**src/rtl/color_frame_loader.sv**
```systemverilog
// color_frame_loader
// Assembles narrow HPS colour beats into wide colour-memory words and streams
// one frame of FRAME_WORDS words to consecutive addresses. The first beat of
// a frame is flagged with in_sof. Framing errors raise a sticky err_sync.
// Each completed frame yields a one-cycle new_frame pulse and bumps
// frame_count.
module color_frame_loader #(
  parameter int W_DATA_WIDTH  = 128,
  parameter int IN_DATA_WIDTH = 32,
  parameter int NB_LED_ROWS   = 32,
  parameter int NB_ANGLES     = 128,
  parameter int BIT_PER_COLOR = 8,
  localparam int BEATS        = W_DATA_WIDTH / IN_DATA_WIDTH,
  localparam int FRAME_WORDS  = 3 * BIT_PER_COLOR * NB_LED_ROWS * NB_ANGLES / W_DATA_WIDTH,
  localparam int ADDR_W       = $clog2(2 * FRAME_WORDS) - 1
) (
  input  logic                     clk,
  input  logic                     rst,
  input  logic [IN_DATA_WIDTH-1:0] in_data,
  input  logic                     in_valid,
  input  logic                     in_sof,
  output logic                     in_ready,
  output logic [ADDR_W-1:0]        color_w_addr,
  output logic [W_DATA_WIDTH-1:0]  color_w_data,
  output logic                     color_w_enable,
  output logic                     new_frame,
  output logic                     err_sync,
  input  logic                     err_clear,
  output logic [15:0]              frame_count
);

  localparam int BEAT_W = (BEATS > 1) ? $clog2(BEATS) : 1;

  typedef enum logic [1:0] {
    IDLE = 2'd0,
    LOAD = 2'd1,
    DONE = 2'd2
  } state_e;

  state_e                    state_q;
  logic [BEAT_W-1:0]         beat_cnt_q;
  logic [ADDR_W-1:0]         word_cnt_q;
  logic [W_DATA_WIDTH-1:0]   buf_q;
  logic                      in_ready_q;
  logic [ADDR_W-1:0]         color_w_addr_q;
  logic [W_DATA_WIDTH-1:0]   color_w_data_q;
  logic                      color_w_enable_q;
  logic                      new_frame_q;
  logic                      err_sync_q;
  logic [15:0]               frame_count_q;

  logic                      xfer;
  logic                      err_set;
  logic [BEAT_W-1:0]         beat_idx;
  logic [ADDR_W-1:0]         word_idx;
  logic                      last_beat;
  logic                      last_word;
  logic [W_DATA_WIDTH-1:0]   word_d;

  // A beat moves only when the source offers it and we are ready for it.
  assign xfer = in_valid & in_ready_q;

  // Framing errors: a beat without sof while idle, or an sof in mid-frame.
  assign err_set = xfer & (((state_q == IDLE) & ~in_sof) |
                           ((state_q == LOAD) &  in_sof));

  // Position of the incoming beat; an sof beat always restarts at word 0,
  // beat 0. word_d is the buffered word with this beat dropped into its lane.
  always_comb begin
    beat_idx  = in_sof ? '0 : beat_cnt_q;
    word_idx  = in_sof ? '0 : word_cnt_q;
    last_beat = (beat_idx == BEAT_W'(BEATS - 1));
    last_word = (word_idx == ADDR_W'(FRAME_WORDS - 1));
    word_d    = buf_q;
    word_d[beat_idx*IN_DATA_WIDTH +: IN_DATA_WIDTH] = in_data;
  end

  // Beat assembly buffer, little-endian lanes.
  // NOTE: pure datapath with no reset; every lane is rewritten before the
  // word it belongs to is ever written out, so its power-up value is unused.
  always_ff @(posedge clk) begin
    if (xfer) begin
      buf_q <= word_d;
    end
  end

  // Control FSM with registered outputs: word/beat sequencing, memory write
  // strobe, end-of-frame pulse, frame counter and sticky error flag.
  // NOTE: state and outputs use non-blocking assignments so every register
  // samples the pre-edge values, independent of statement order.
  always_ff @(posedge clk or posedge rst) begin
    if (rst) begin
      state_q          <= IDLE;
      beat_cnt_q       <= '0;
      word_cnt_q       <= '0;
      in_ready_q       <= 1'b0;
      color_w_addr_q   <= '0;
      color_w_data_q   <= '0;
      color_w_enable_q <= 1'b0;
      new_frame_q      <= 1'b0;
      err_sync_q       <= 1'b0;
      frame_count_q    <= '0;
    end else begin
      color_w_enable_q <= 1'b0;
      new_frame_q      <= 1'b0;
      // A set in the same cycle as err_clear wins.
      err_sync_q       <= err_set | (err_sync_q & ~err_clear);

      case (state_q)
        IDLE, LOAD: begin
          in_ready_q <= 1'b1;
          // In IDLE only an sof beat starts a frame; others are dropped.
          if (xfer && (in_sof || (state_q == LOAD))) begin
            state_q <= LOAD;
            if (last_beat) begin
              color_w_enable_q <= 1'b1;
              color_w_addr_q   <= word_idx;
              color_w_data_q   <= word_d;
              beat_cnt_q       <= '0;
              if (last_word) begin
                // Stop accepting until the frame has been announced.
                state_q    <= DONE;
                in_ready_q <= 1'b0;
                word_cnt_q <= '0;
              end else begin
                word_cnt_q <= word_idx + 1'b1;
              end
            end else begin
              beat_cnt_q <= beat_idx + 1'b1;
              word_cnt_q <= word_idx;
            end
          end
        end

        DONE: begin
          // The final write is on the bus this cycle; announce the frame
          // next cycle and keep the input stalled through the pulse.
          in_ready_q    <= 1'b0;
          new_frame_q   <= 1'b1;
          frame_count_q <= frame_count_q + 16'd1;
          state_q       <= IDLE;
        end

        default: begin
          state_q    <= IDLE;
          in_ready_q <= 1'b0;
        end
      endcase
    end
  end

  assign in_ready       = in_ready_q;
  assign color_w_addr   = color_w_addr_q;
  assign color_w_data   = color_w_data_q;
  assign color_w_enable = color_w_enable_q;
  assign new_frame      = new_frame_q;
  assign err_sync       = err_sync_q;
  assign frame_count    = frame_count_q;

endmodule

```
**config.mk**
```make
export PLATFORM = ihp-sg13g2
export DESIGN_NAME = color_frame_loader
export DESIGN_NICKNAME = d
export VERILOG_FILES = /design/src/rtl/color_frame_loader.sv
export SDC_FILE = /design/constraint.sdc
export NUM_CORES = 1
export LEC_CHECK = 0
export BUFFER_PORTS_ARGS = -buffer_cell sg13g2_buf_2
export CAP_MARGIN = 20
export CORE_MARGIN = 20
export CORE_UTILIZATION = 45
export CTS_CLUSTER_SIZE = 6
export DETAILED_ROUTE_END_ITERATION = 6
export GPL_TIMING_DRIVEN = 1
export HOLD_SLACK_MARGIN = 0.02
export PLACE_DENSITY = 0.74
export SETUP_SLACK_MARGIN = 0.4
export SYNTH_ARGS = -nofsm -noshare
export SYNTH_HDL_FRONTEND = slang
export SYNTH_SLANG_ARGS = --single-unit
```
**constraint.sdc**
```tcl
create_clock -name clk -period 9.9 [get_ports clk]
set_input_delay 0.99 -clock clk [delete_from_list [all_inputs] [get_ports clk]]
set_output_delay 0.99 -clock clk [all_outputs]
set_load 0.005 [all_outputs]
```
==> results of run 1 <==
## final timing paths
path	start	to	slack, ns	cells after the start
worst max register to register	state_q[0]$_DFFE_PP0P_	color_w_data[15]$_DFFE_PP0P_	7.83	9
max in group asynchronous	rst	color_w_data[3]$_DFFE_PP0P_	7.65	7
worst min-delay path	frame_count[15]$_DFFE_PP0P_	frame_count[15]$_DFFE_PP0P_	0.28	1
worst max-delay path	in_valid	color_w_data[15]$_DFFE_PP0P_	7.37	10
worst min register to register	frame_count[15]$_DFFE_PP0P_	frame_count[15]$_DFFE_PP0P_	0.28	1
min in group asynchronous	rst	frame_count[10]$_DFFE_PP0P_	1.03	2
## where the power goes
part           switching (mW)  total, mW  internal [mW]
clock network           0.338       1.11          0.766
registers               0.135       2.12           1.98
logic                   0.179      0.509          0.330
## flip-flops by register name, summed over array words and instances, names as in the netlist
register,cells
state_q,2
in_ready,1
new_frame,1
color_w_enable,1
word_cnt_q,10
frame_count,16
err_sync,1
color_w_addr,10
color_w_data,128
buf_q,96
beat_cnt_q,2
## area by class of cell
type                            count  share of cell area
Clock buffer                       57              0.0965
Clock inverter                      1            0.000293
Inverter                            9             0.00257
Multi-Input combinational cell    398               0.249
Sequential cell                   268               0.530
Tie cell                           96              0.0281
Timing Repair Buffer              268              0.0928
## layer usage
layer,GRT usage,vias up
Metal5,0,-
Metal3,0.123,20
Metal1,-,3417
Metal4,0,0
Metal2,0.166,2835
## cell families after synthesis
| logic type | Yosys count |
|---|---|
| AOI/OAI and AO/OA | 29 |
| xor gates and xnor gates | 17 |
| buffers and inverters | 87 |
| DFF | 268 |
| muxes | 262 |
| other | 1 |
| and+or+nand+nor | 90 |
## through the flow
stage	hold WS [ns]	area [sq um]
floorplan	0.268	21100
global placement	0.272	22400
detailed placement	0.284	22400
CTS	0.288	24800
global route	0.298	24800
finish	0.282	24800
## critical path: stages
cell	delay (ns)
buf_2	0.07
nand2_2	0.06
or4_1	0.29
inv_8	0.05
buf_1	0.17
buf_1	0.20
buf_1	0.19
buf_1	0.23
buf_1	0.24
mux2_1	0.21
## cells in the final DEF, fill, tap and decap left out, types with 7 or more instances in the layout
cell	count
dfrbpq_1	268
mux2_1	262
buf_2	194
tiehi	96
buf_1	74
buf_16	48
nand2_1	24
o21ai_1	15
xnor2_1	14
nor2_1	11
buf_8	9
nand2b_1	7
inv_1	7
nor3_1	7
nand3_1	7
==> results.yml, run 1 <==
sta:
  final-hold-violation-count: 0
  worst_pin_slew_ns: 0.493
  rsz0062_at_grt: "no"
  final-setup-viol-count: 0
  skew_ns: 0.00595
  slew_violations: 0
  fmax_mhz: 395
  relSlewSlack: 0.803
  layout_setup_ws_ns: 7.37
  drv_fanout: 0
  finalCritPeriodShare: 0.256
  tns_ns: 0
  finalCriticalPeriod_ns: 2.53
finish:
  multi_input_area_sq_um: 6170
  utilization: 0.560
  fill_cells: 2164
  seq_area_sq_um: 13100
  synthToLayoutAreaGrowth_pct: 21.2
  n_antenna_cell: 0
  fin_cells: 1097
  fin_nets: 1132
  drive_gt1_frac: 0.239
yosys:
  yosysMostFrequentCell: "dfrbpq_1"
  synth_area_sq_um: 20400
  synth_area_leader_cell: "dfrbpq_1"
  synth_cells: 754
  synth_simple_gate_area_frac: 0.0427
  yosysSeqAreaShare: 0.643
  synth_comb_area_leader: "multiplexers"
  synthMuxAreaShare: 0.233
  synthTopCellsByCount: "268 x dfrbpq_1, 262 x mux2_1, 39 x buf_1"
  synth_warnings: 1
  ys_ff_latch: 268
  synth_top_area_frac: 0.643
  synth-main-ff-cell: "dfrbpq_1"
  avgSynthCellArea_sq_um: 27.1
  synth_cell_types: 36
  synth-xor-area-share: 0.0121
  synth-compound-area-share: 0.0147
  synthTopCellsByArea: "dfrbpq_1 64%, mux2_1 23%, buf_8 2.0%"
clock_tree:
  cts_hold_buf: 0
  cts_tree: "built"
  cts_resized: 0
  clk_path_buf_depth: 3
  clk_latency_ns: 0.31
  cts.clk_slew.worst_paths_ns: 0.02
  numCtsBuffers: 54
  clock-sinks: 268
  cts_setup_buffers: 0
  h-tree-depth: 3
  cts_root_buffer: "buf_8"
floorplanning:
  fp.dieH_um: 253
  initial_core_util: 0.462
  nWellTaps: 0
  die_w_um: 253
  io_pins: 195
  core_sq_um: 44200
  die_area_sq_um: 64000
  rows: 55
pwr:
  finalPower_mw: 3.73
  leakagePower_nw: 1430
  vdd_drop_max_mv: 1.31
  powerDensity_nw_per_um2: 151
place:
  place_inst: 1039
  gp_congestion: 0.561
  pre_cts_ws_ns: 7.04
  numPortBuffers: 194
  place_hpwl_um: 26500
critical_path:
  arrival_ns: 2.72
  start_kind: "input port"
  worst_ep_required_time_ns: 10.09
  worstSetupEndpointType: "flip-flop"
  path_class: "input port to flip-flop"
  crit_fanout: 8
grt:
  grt_pass1_vias: 7114
  grt_max_degree: 9
  gr-total-overflow: 0
  track_usage: 0.0713
  grt_antenna_before_repair: 0
  grt_pass1_wl_um: 53000
min_path:
  min_path_type: "flip-flop to flip-flop"
routing:
  ant_nets: 0
  drc_errors: 0
  vias: 6272
  wl_per_cell_um: 31.6
  top_layer: "Metal4"
  first_pass_iters: 4
  drt-initial-drc-count: 193
  wl_metal2_um: 18400
  dr_wl_metal3_um: 16300
  dr_wl_metal4_um: 84
  wl_um: 34700
  drt-vias-per-instance: 5.72
job:
  maxCapViolCount: 0
outcome:
  status: "completed"
No activity file was read; power rests on OpenSTA's default activity.
==> inputs of run 2 (changes only) <==
--- a/config.mk
+++ b/config.mk
@@ -13,7 +13,7 @@
 export DETAILED_ROUTE_END_ITERATION = 6
 export GPL_TIMING_DRIVEN = 1
 export HOLD_SLACK_MARGIN = 0.02
-export PLACE_DENSITY = 0.74
+export PLACE_DENSITY = 0.77
 export SETUP_SLACK_MARGIN = 0.4
 export SYNTH_ARGS = -nofsm -noshare
 export SYNTH_HDL_FRONTEND = slang
==> constraint.sdc (replaced) <==
create_clock -name clk -period 2.3 [get_ports clk]
set_input_delay 0.23 -clock clk [delete_from_list [all_inputs] [get_ports clk]]
set_output_delay 0.23 -clock clk [all_outputs]
set_load 0.005 [all_outputs]
==> run 2 against run 1 <==
Critical endpoint is now color_w_data[53]$_DFFE_PP0P_. Flip-flop and latch count did not move. Utilization up 0.15 points. Cell count increased by 0.46%. Largest power group unchanged. Clock skew up 0.0032 ns. Highest routed layer unchanged. Via count increased by 4.3%. Register-to-register slack worse by 7.2 ns.
==> results.yml, run 2 (synthesis gave the netlist of run 1 again) <==
grt:
  grt_pass1_vias: 7230
  grt_antenna_before_repair: 0
  grt_max_degree: 9
  gr-total-overflow: 0
  grt_pass1_wl_um: 54200
  track_usage: 0.0727
pwr:
  leakagePower_nw: 1420
  vdd_drop_max_mv: 7.61
  finalPower_mw: 16.1
  powerDensity_nw_per_um2: 648
routing:
  wl_per_cell_um: 32.3
  drt-vias-per-instance: 5.94
  first_pass_iters: 4
  wl_um: 35500
  drt-initial-drc-count: 253
  vias: 6542
  ant_nets: 0
  drc_errors: 0
floorplanning:
  die_w_um: 253
  fp.dieH_um: 253
  die_area_sq_um: 64000
  rows: 55
  nWellTaps: 0
  io_pins: 195
  core_sq_um: 44200
  initial_core_util: 0.462
clock_tree:
  numCtsBuffers: 54
  cts_root_buffer: "buf_8"
  clk_path_buf_depth: 3
  cts_tree: "built"
  cts_hold_buf: 0
  cts_setup_buffers: 0
  cts.clk_slew.worst_paths_ns: 0.03
  clk_latency_ns: 0.31
  clock-sinks: 268
  h-tree-depth: 3
  cts_resized: 0
finish:
  synthToLayoutAreaGrowth_pct: 21.6
  layout_common_cells: "268 x dfrbpq_1, 262 x mux2_1, 203 x buf_2"
  largest_reg_flops: 128
  fin_cells: 1102
  final_cell_area_sq_um: 24800
  layout.cells.most_common: "dfrbpq_1"
  fin_nets: 1137
  utilization: 0.562
  n_antenna_cell: 0
  drive_gt1_frac: 0.248
critical_path:
  r2r_end: "color_w_data[53]$_DFFE_PP0P_"
  regToRegSetupSlack_ns: 0.62
  path_class: "flip-flop to flip-flop"
  crit_fanout: 8
  start_kind: "flip-flop"
  reg2reg_from: "beat_cnt_q[1]$_DFFE_PP0P_"
  ff2ff_path_depth: 7
  worst_ep_required_time_ns: 2.49
  arrival_ns: 1.87
  worstSetupEndpointType: "flip-flop"
sta:
  relSlewSlack: 0.820
  fmax_mhz: 596
  final-setup-viol-count: 0
  skew_ns: 0.00916
  drv_fanout: 0
  finalCritPeriodShare: 0.729
  slew_violations: 0
  worst_pin_slew_ns: 0.451
  rsz0062_at_grt: "no"
  finalCriticalPeriod_ns: 1.68
  tns_ns: 0
  final-hold-violation-count: 0
min_path:
  worstHoldPathCells: 3
  min-delay-start: "err_clear"
  hold_path_end: "err_sync$_DFF_PP0_"
  min_path_type: "input port to flip-flop"
place:
  post_dp_cell_area_sq_um: 22400
  place_inst: 1044
  place_hpwl_um: 26700
  gp_congestion: 0.560
  numPortBuffers: 194
outcome:
  status: "completed"
job:
  maxCapViolCount: 0
-- run 2: changes by cell type in the layout (fill, tap and decap cells not counted), sizes merged --
cell	delta
buf	+5
-- run 2: metal layers --
metal   global-route usage  vias up  wire, um  share of wire
Metal5                   0        -         0              0
Metal4                   0        0       165         0.0046
Metal3               0.121       45     16400           0.46
Metal2               0.175     3061     19000           0.54
Metal1                   -     3436         -              -
-- run 2: power breakdown --
part	total (mW)	switching [mW]	internal [mW]
Clock	4.77	1.47	3.30
Sequential	9.10	0.576	8.53
Combinational	2.21	0.786	1.43
-- run 2: cell type report --
cell class	instances	area [sq um]
multi-input cells	398	6170
repair buffers	273	2360
flip-flops and latches	268	13100
tie cells	96	697
fillers	2165	19400
inverters	9	68.9
clock buffers	57	2390
clock inverters	1	7.26
-- run 2: through the flow --
step	worst slack [ns]	hold slack, ns
floorplan	1.11	0.268
CTS	0.615	0.108
global route	0.477	0.109
finish	0.623	0.130
detailed placement	0.621	0.281
global placement	0.673	0.274
-- run 2: worst max-delay path: stages, from the launching register on --
cell      delay, ns
dfrbpq_1       0.18
buf_1          0.16
nand2_1        0.11
or4_1          0.32
inv_8          0.09
buf_1          0.20
buf_1          0.27
mux2_1         0.22
-- run 2: how the worst max path moves through the flow --
| stage | cells past startpoint | end | slack (ns) | from |
|---|---|---|---|---|
| floorplan | 1 | beat_cnt_q[0]$_DFFE_PP0P_ | 1.11 | rst |
| global placement | 6 | buf_q[77]$_DFFE_PP_ | 0.67 | in_sof |
| detailed placement | 5 | color_w_data[21]$_DFFE_PP0P_ | 0.62 | beat_cnt_q[0]$_DFFE_PP0P_ |
| CTS | 5 | color_w_data[21]$_DFFE_PP0P_ | 0.62 | beat_cnt_q[0]$_DFFE_PP0P_ |
| global route | 5 | color_w_data[21]$_DFFE_PP0P_ | 0.48 | beat_cnt_q[0]$_DFFE_PP0P_ |
| finish | 7 | color_w_data[53]$_DFFE_PP0P_ | 0.62 | beat_cnt_q[1]$_DFFE_PP0P_ |
==> inputs of run 3 (changes only) <==
--- a/config.mk
+++ b/config.mk
@@ -13,7 +13,7 @@
 export DETAILED_ROUTE_END_ITERATION = 6
 export GPL_TIMING_DRIVEN = 1
 export HOLD_SLACK_MARGIN = 0.02
-export PLACE_DENSITY = 0.77
+export PLACE_DENSITY = 0.74
 export SETUP_SLACK_MARGIN = 0.4
 export SYNTH_ARGS = -nofsm -noshare
 export SYNTH_HDL_FRONTEND = slang
==> constraint.sdc (replaced) <==
create_clock -name clk -period 1.6 [get_ports clk]
set_input_delay 0.16 -clock clk [delete_from_list [all_inputs] [get_ports clk]]
set_output_delay 0.16 -clock clk [all_outputs]
set_load 0.005 [all_outputs]
==> run 3 against run 2 <==
Power is 45% higher. Wire length is 1.0% higher. Sequential power is 44% higher. Largest power group unchanged. Flip-flop and latch count stayed put. Maximum frequency is 42% higher. Clock skew is 0.0042 ns lower. Critical path depth stayed put. Via count is 1.5% lower. Cell count is 3.1% higher. Die area stayed put. Worst hold slack worse by 0.071 ns. Critical endpoint is now color_w_data[69]$_DFFE_PP0P_. Clock power is 44% higher.
==> results.yml, run 3 (synthesis gave the netlist of run 1 again) <==
job:
  maxCapViolCount: 0
clock_tree:
  clk_latency_ns: 0.31
  numCtsBuffers: 54
  h-tree-depth: 3
  clock-sinks: 268
  cts_hold_buf: 0
  cts_tree: "built"
  cts_root_buffer: "buf_8"
  cts.clk_slew.worst_paths_ns: 0.02
  clk_path_buf_depth: 3
finish:
  largest_reg_flops: 128
  fin_nets: 1171
  synthToLayoutAreaGrowth_pct: 26.6
  drive_gt1_frac: 0.289
  final_cell_area_sq_um: 25900
  n_antenna_cell: 0
  layout_common_cells: "262 x mux2_1, 262 x dfrbpq_1, 214 x buf_2"
grt:
  grt_pass1_vias: 7201
  grt_antenna_before_repair: 0
  grt_max_degree: 9
  grt_pass1_wl_um: 53800
  track_usage: 0.0726
  gr-total-overflow: 0
critical_path:
  regToRegSetupSlack_ns: 0.42
  critPathMaxStageDelay_ns: 0.25
  worst_ep_required_time_ns: 1.79
  crit_fanout: 8
  worstSetupEndpointType: "flip-flop"
  arrival_ns: 1.37
  slowest_stage: "or4_1"
  cp_cell_sequence: "nand2b_1 -> or4_1 -> buf_8 -> inv_16 -> buf_8 -> buf_8 -> mux2_1"
  path_class: "flip-flop to flip-flop"
  start_kind: "flip-flop"
  path_common_cell: "buf_8"
sta:
  rsz0062_at_grt: "yes"
  finalCriticalPeriod_ns: 1.18
  tns_ns: 0
  final-hold-violation-count: 0
  worst_pin_slew_ns: 0.338
  holdWs_ns: 0.0584
  slew_violations: 0
  fmax_mhz: 849
  drv_fanout: 0
  relSlewSlack: 0.865
  finalCritPeriodShare: 0.737
  final-setup-viol-count: 0
  skew_ns: 0.00496
floorplanning:
  io_pins: 195
  die_area_sq_um: 64000
  fp.dieH_um: 253
  core_sq_um: 44200
  die_w_um: 253
  initial_core_util: 0.462
  rows: 55
  nWellTaps: 0
routing:
  vias: 6443
  wl_um: 35900
  ant_nets: 0
  drt-vias-per-instance: 5.67
  drt-initial-drc-count: 255
  first_pass_iters: 4
  wl_per_cell_um: 31.6
  drc_errors: 0
pwr:
  powerDensity_nw_per_um2: 900
  leakagePower_nw: 1380
  vdd_drop_max_mv: 18.6
  finalPower_mw: 23.3
min_path:
  min_path_type: "input port to flip-flop"
place:
  post_dp_cell_area_sq_um: 22600
  place_hpwl_um: 26300
  numPortBuffers: 194
  gp_congestion: 0.564
outcome:
  status: "completed"
## run 3: layer usage
layer	vias up	wire, um	share of wire	track usage
Metal1	3508	-	-	-
Metal2	2894	18900	0.53	0.171
Metal3	41	16800	0.47	0.124
Metal4	0	212	0.0059	0
Metal5	-	0	0	0
## run 3: power by group
part / switching (mW) / internal [mW]
combinational: 1.13 / 2.17
clock: 2.13 / 4.74
sequential: 0.842 / 12.3
total: 4.10 / 19.2
## run 3: area by class of cell
cell class	instances	area [sq um]
clock buffer	57	2390
clock inverter	1	7.26
fill	2111	18400
inverter	9	85.3
multi-input combinational	398	6170
sequential	268	13100
tie	96	697
timing repair buffer	307	3360
## run 3: worst paths after layout
kind / to / cells after the start / start
min reg2reg: frame_count[15]$_DFFE_PP0P_ / 1 / frame_count[15]$_DFFE_PP0P_
min: err_sync$_DFF_PP0_ / 3 / err_clear
max: color_w_data[69]$_DFFE_PP0P_ / 7 / state_q[1]$_DFFE_PP0P_
max reg2reg: color_w_data[69]$_DFFE_PP0P_ / 7 / state_q[1]$_DFFE_PP0P_
max in group asynchronous: color_w_data[106]$_DFFE_PP0P_ / 5 / rst
min in group asynchronous: color_w_data[92]$_DFFE_PP0P_ / 3 / rst
## run 3: what timing repair did
| item | in CTS | in global routing |
|---|---|---|
| cloned | 0 | 0 |
| setup endpoints to repair | 184 | 174 |
| resized for setup | 39 | 56 |
| setup buffers | 10 | 15 |
| pin swaps | 4 | 6 |
## run 3: critical path: cells and delay by family, from the launching register on
family	cells	cell delay, ns
AND/OR/NAND/NOR	2	0.37
multiplexers	1	0.16
buffers and inverters	4	0.34
flip-flops	1	0.20
## run 3: per-stage QoR
stage,cells,setup slack [ns],util
after detailed placement,1053,0.156,0.511
after floorplan,849,0.480,-
after global routing,1136,0.360,0.585
final,1136,0.422,0.585
after global placement,1053,0.192,0.511
after CTS,1121,0.402,0.571
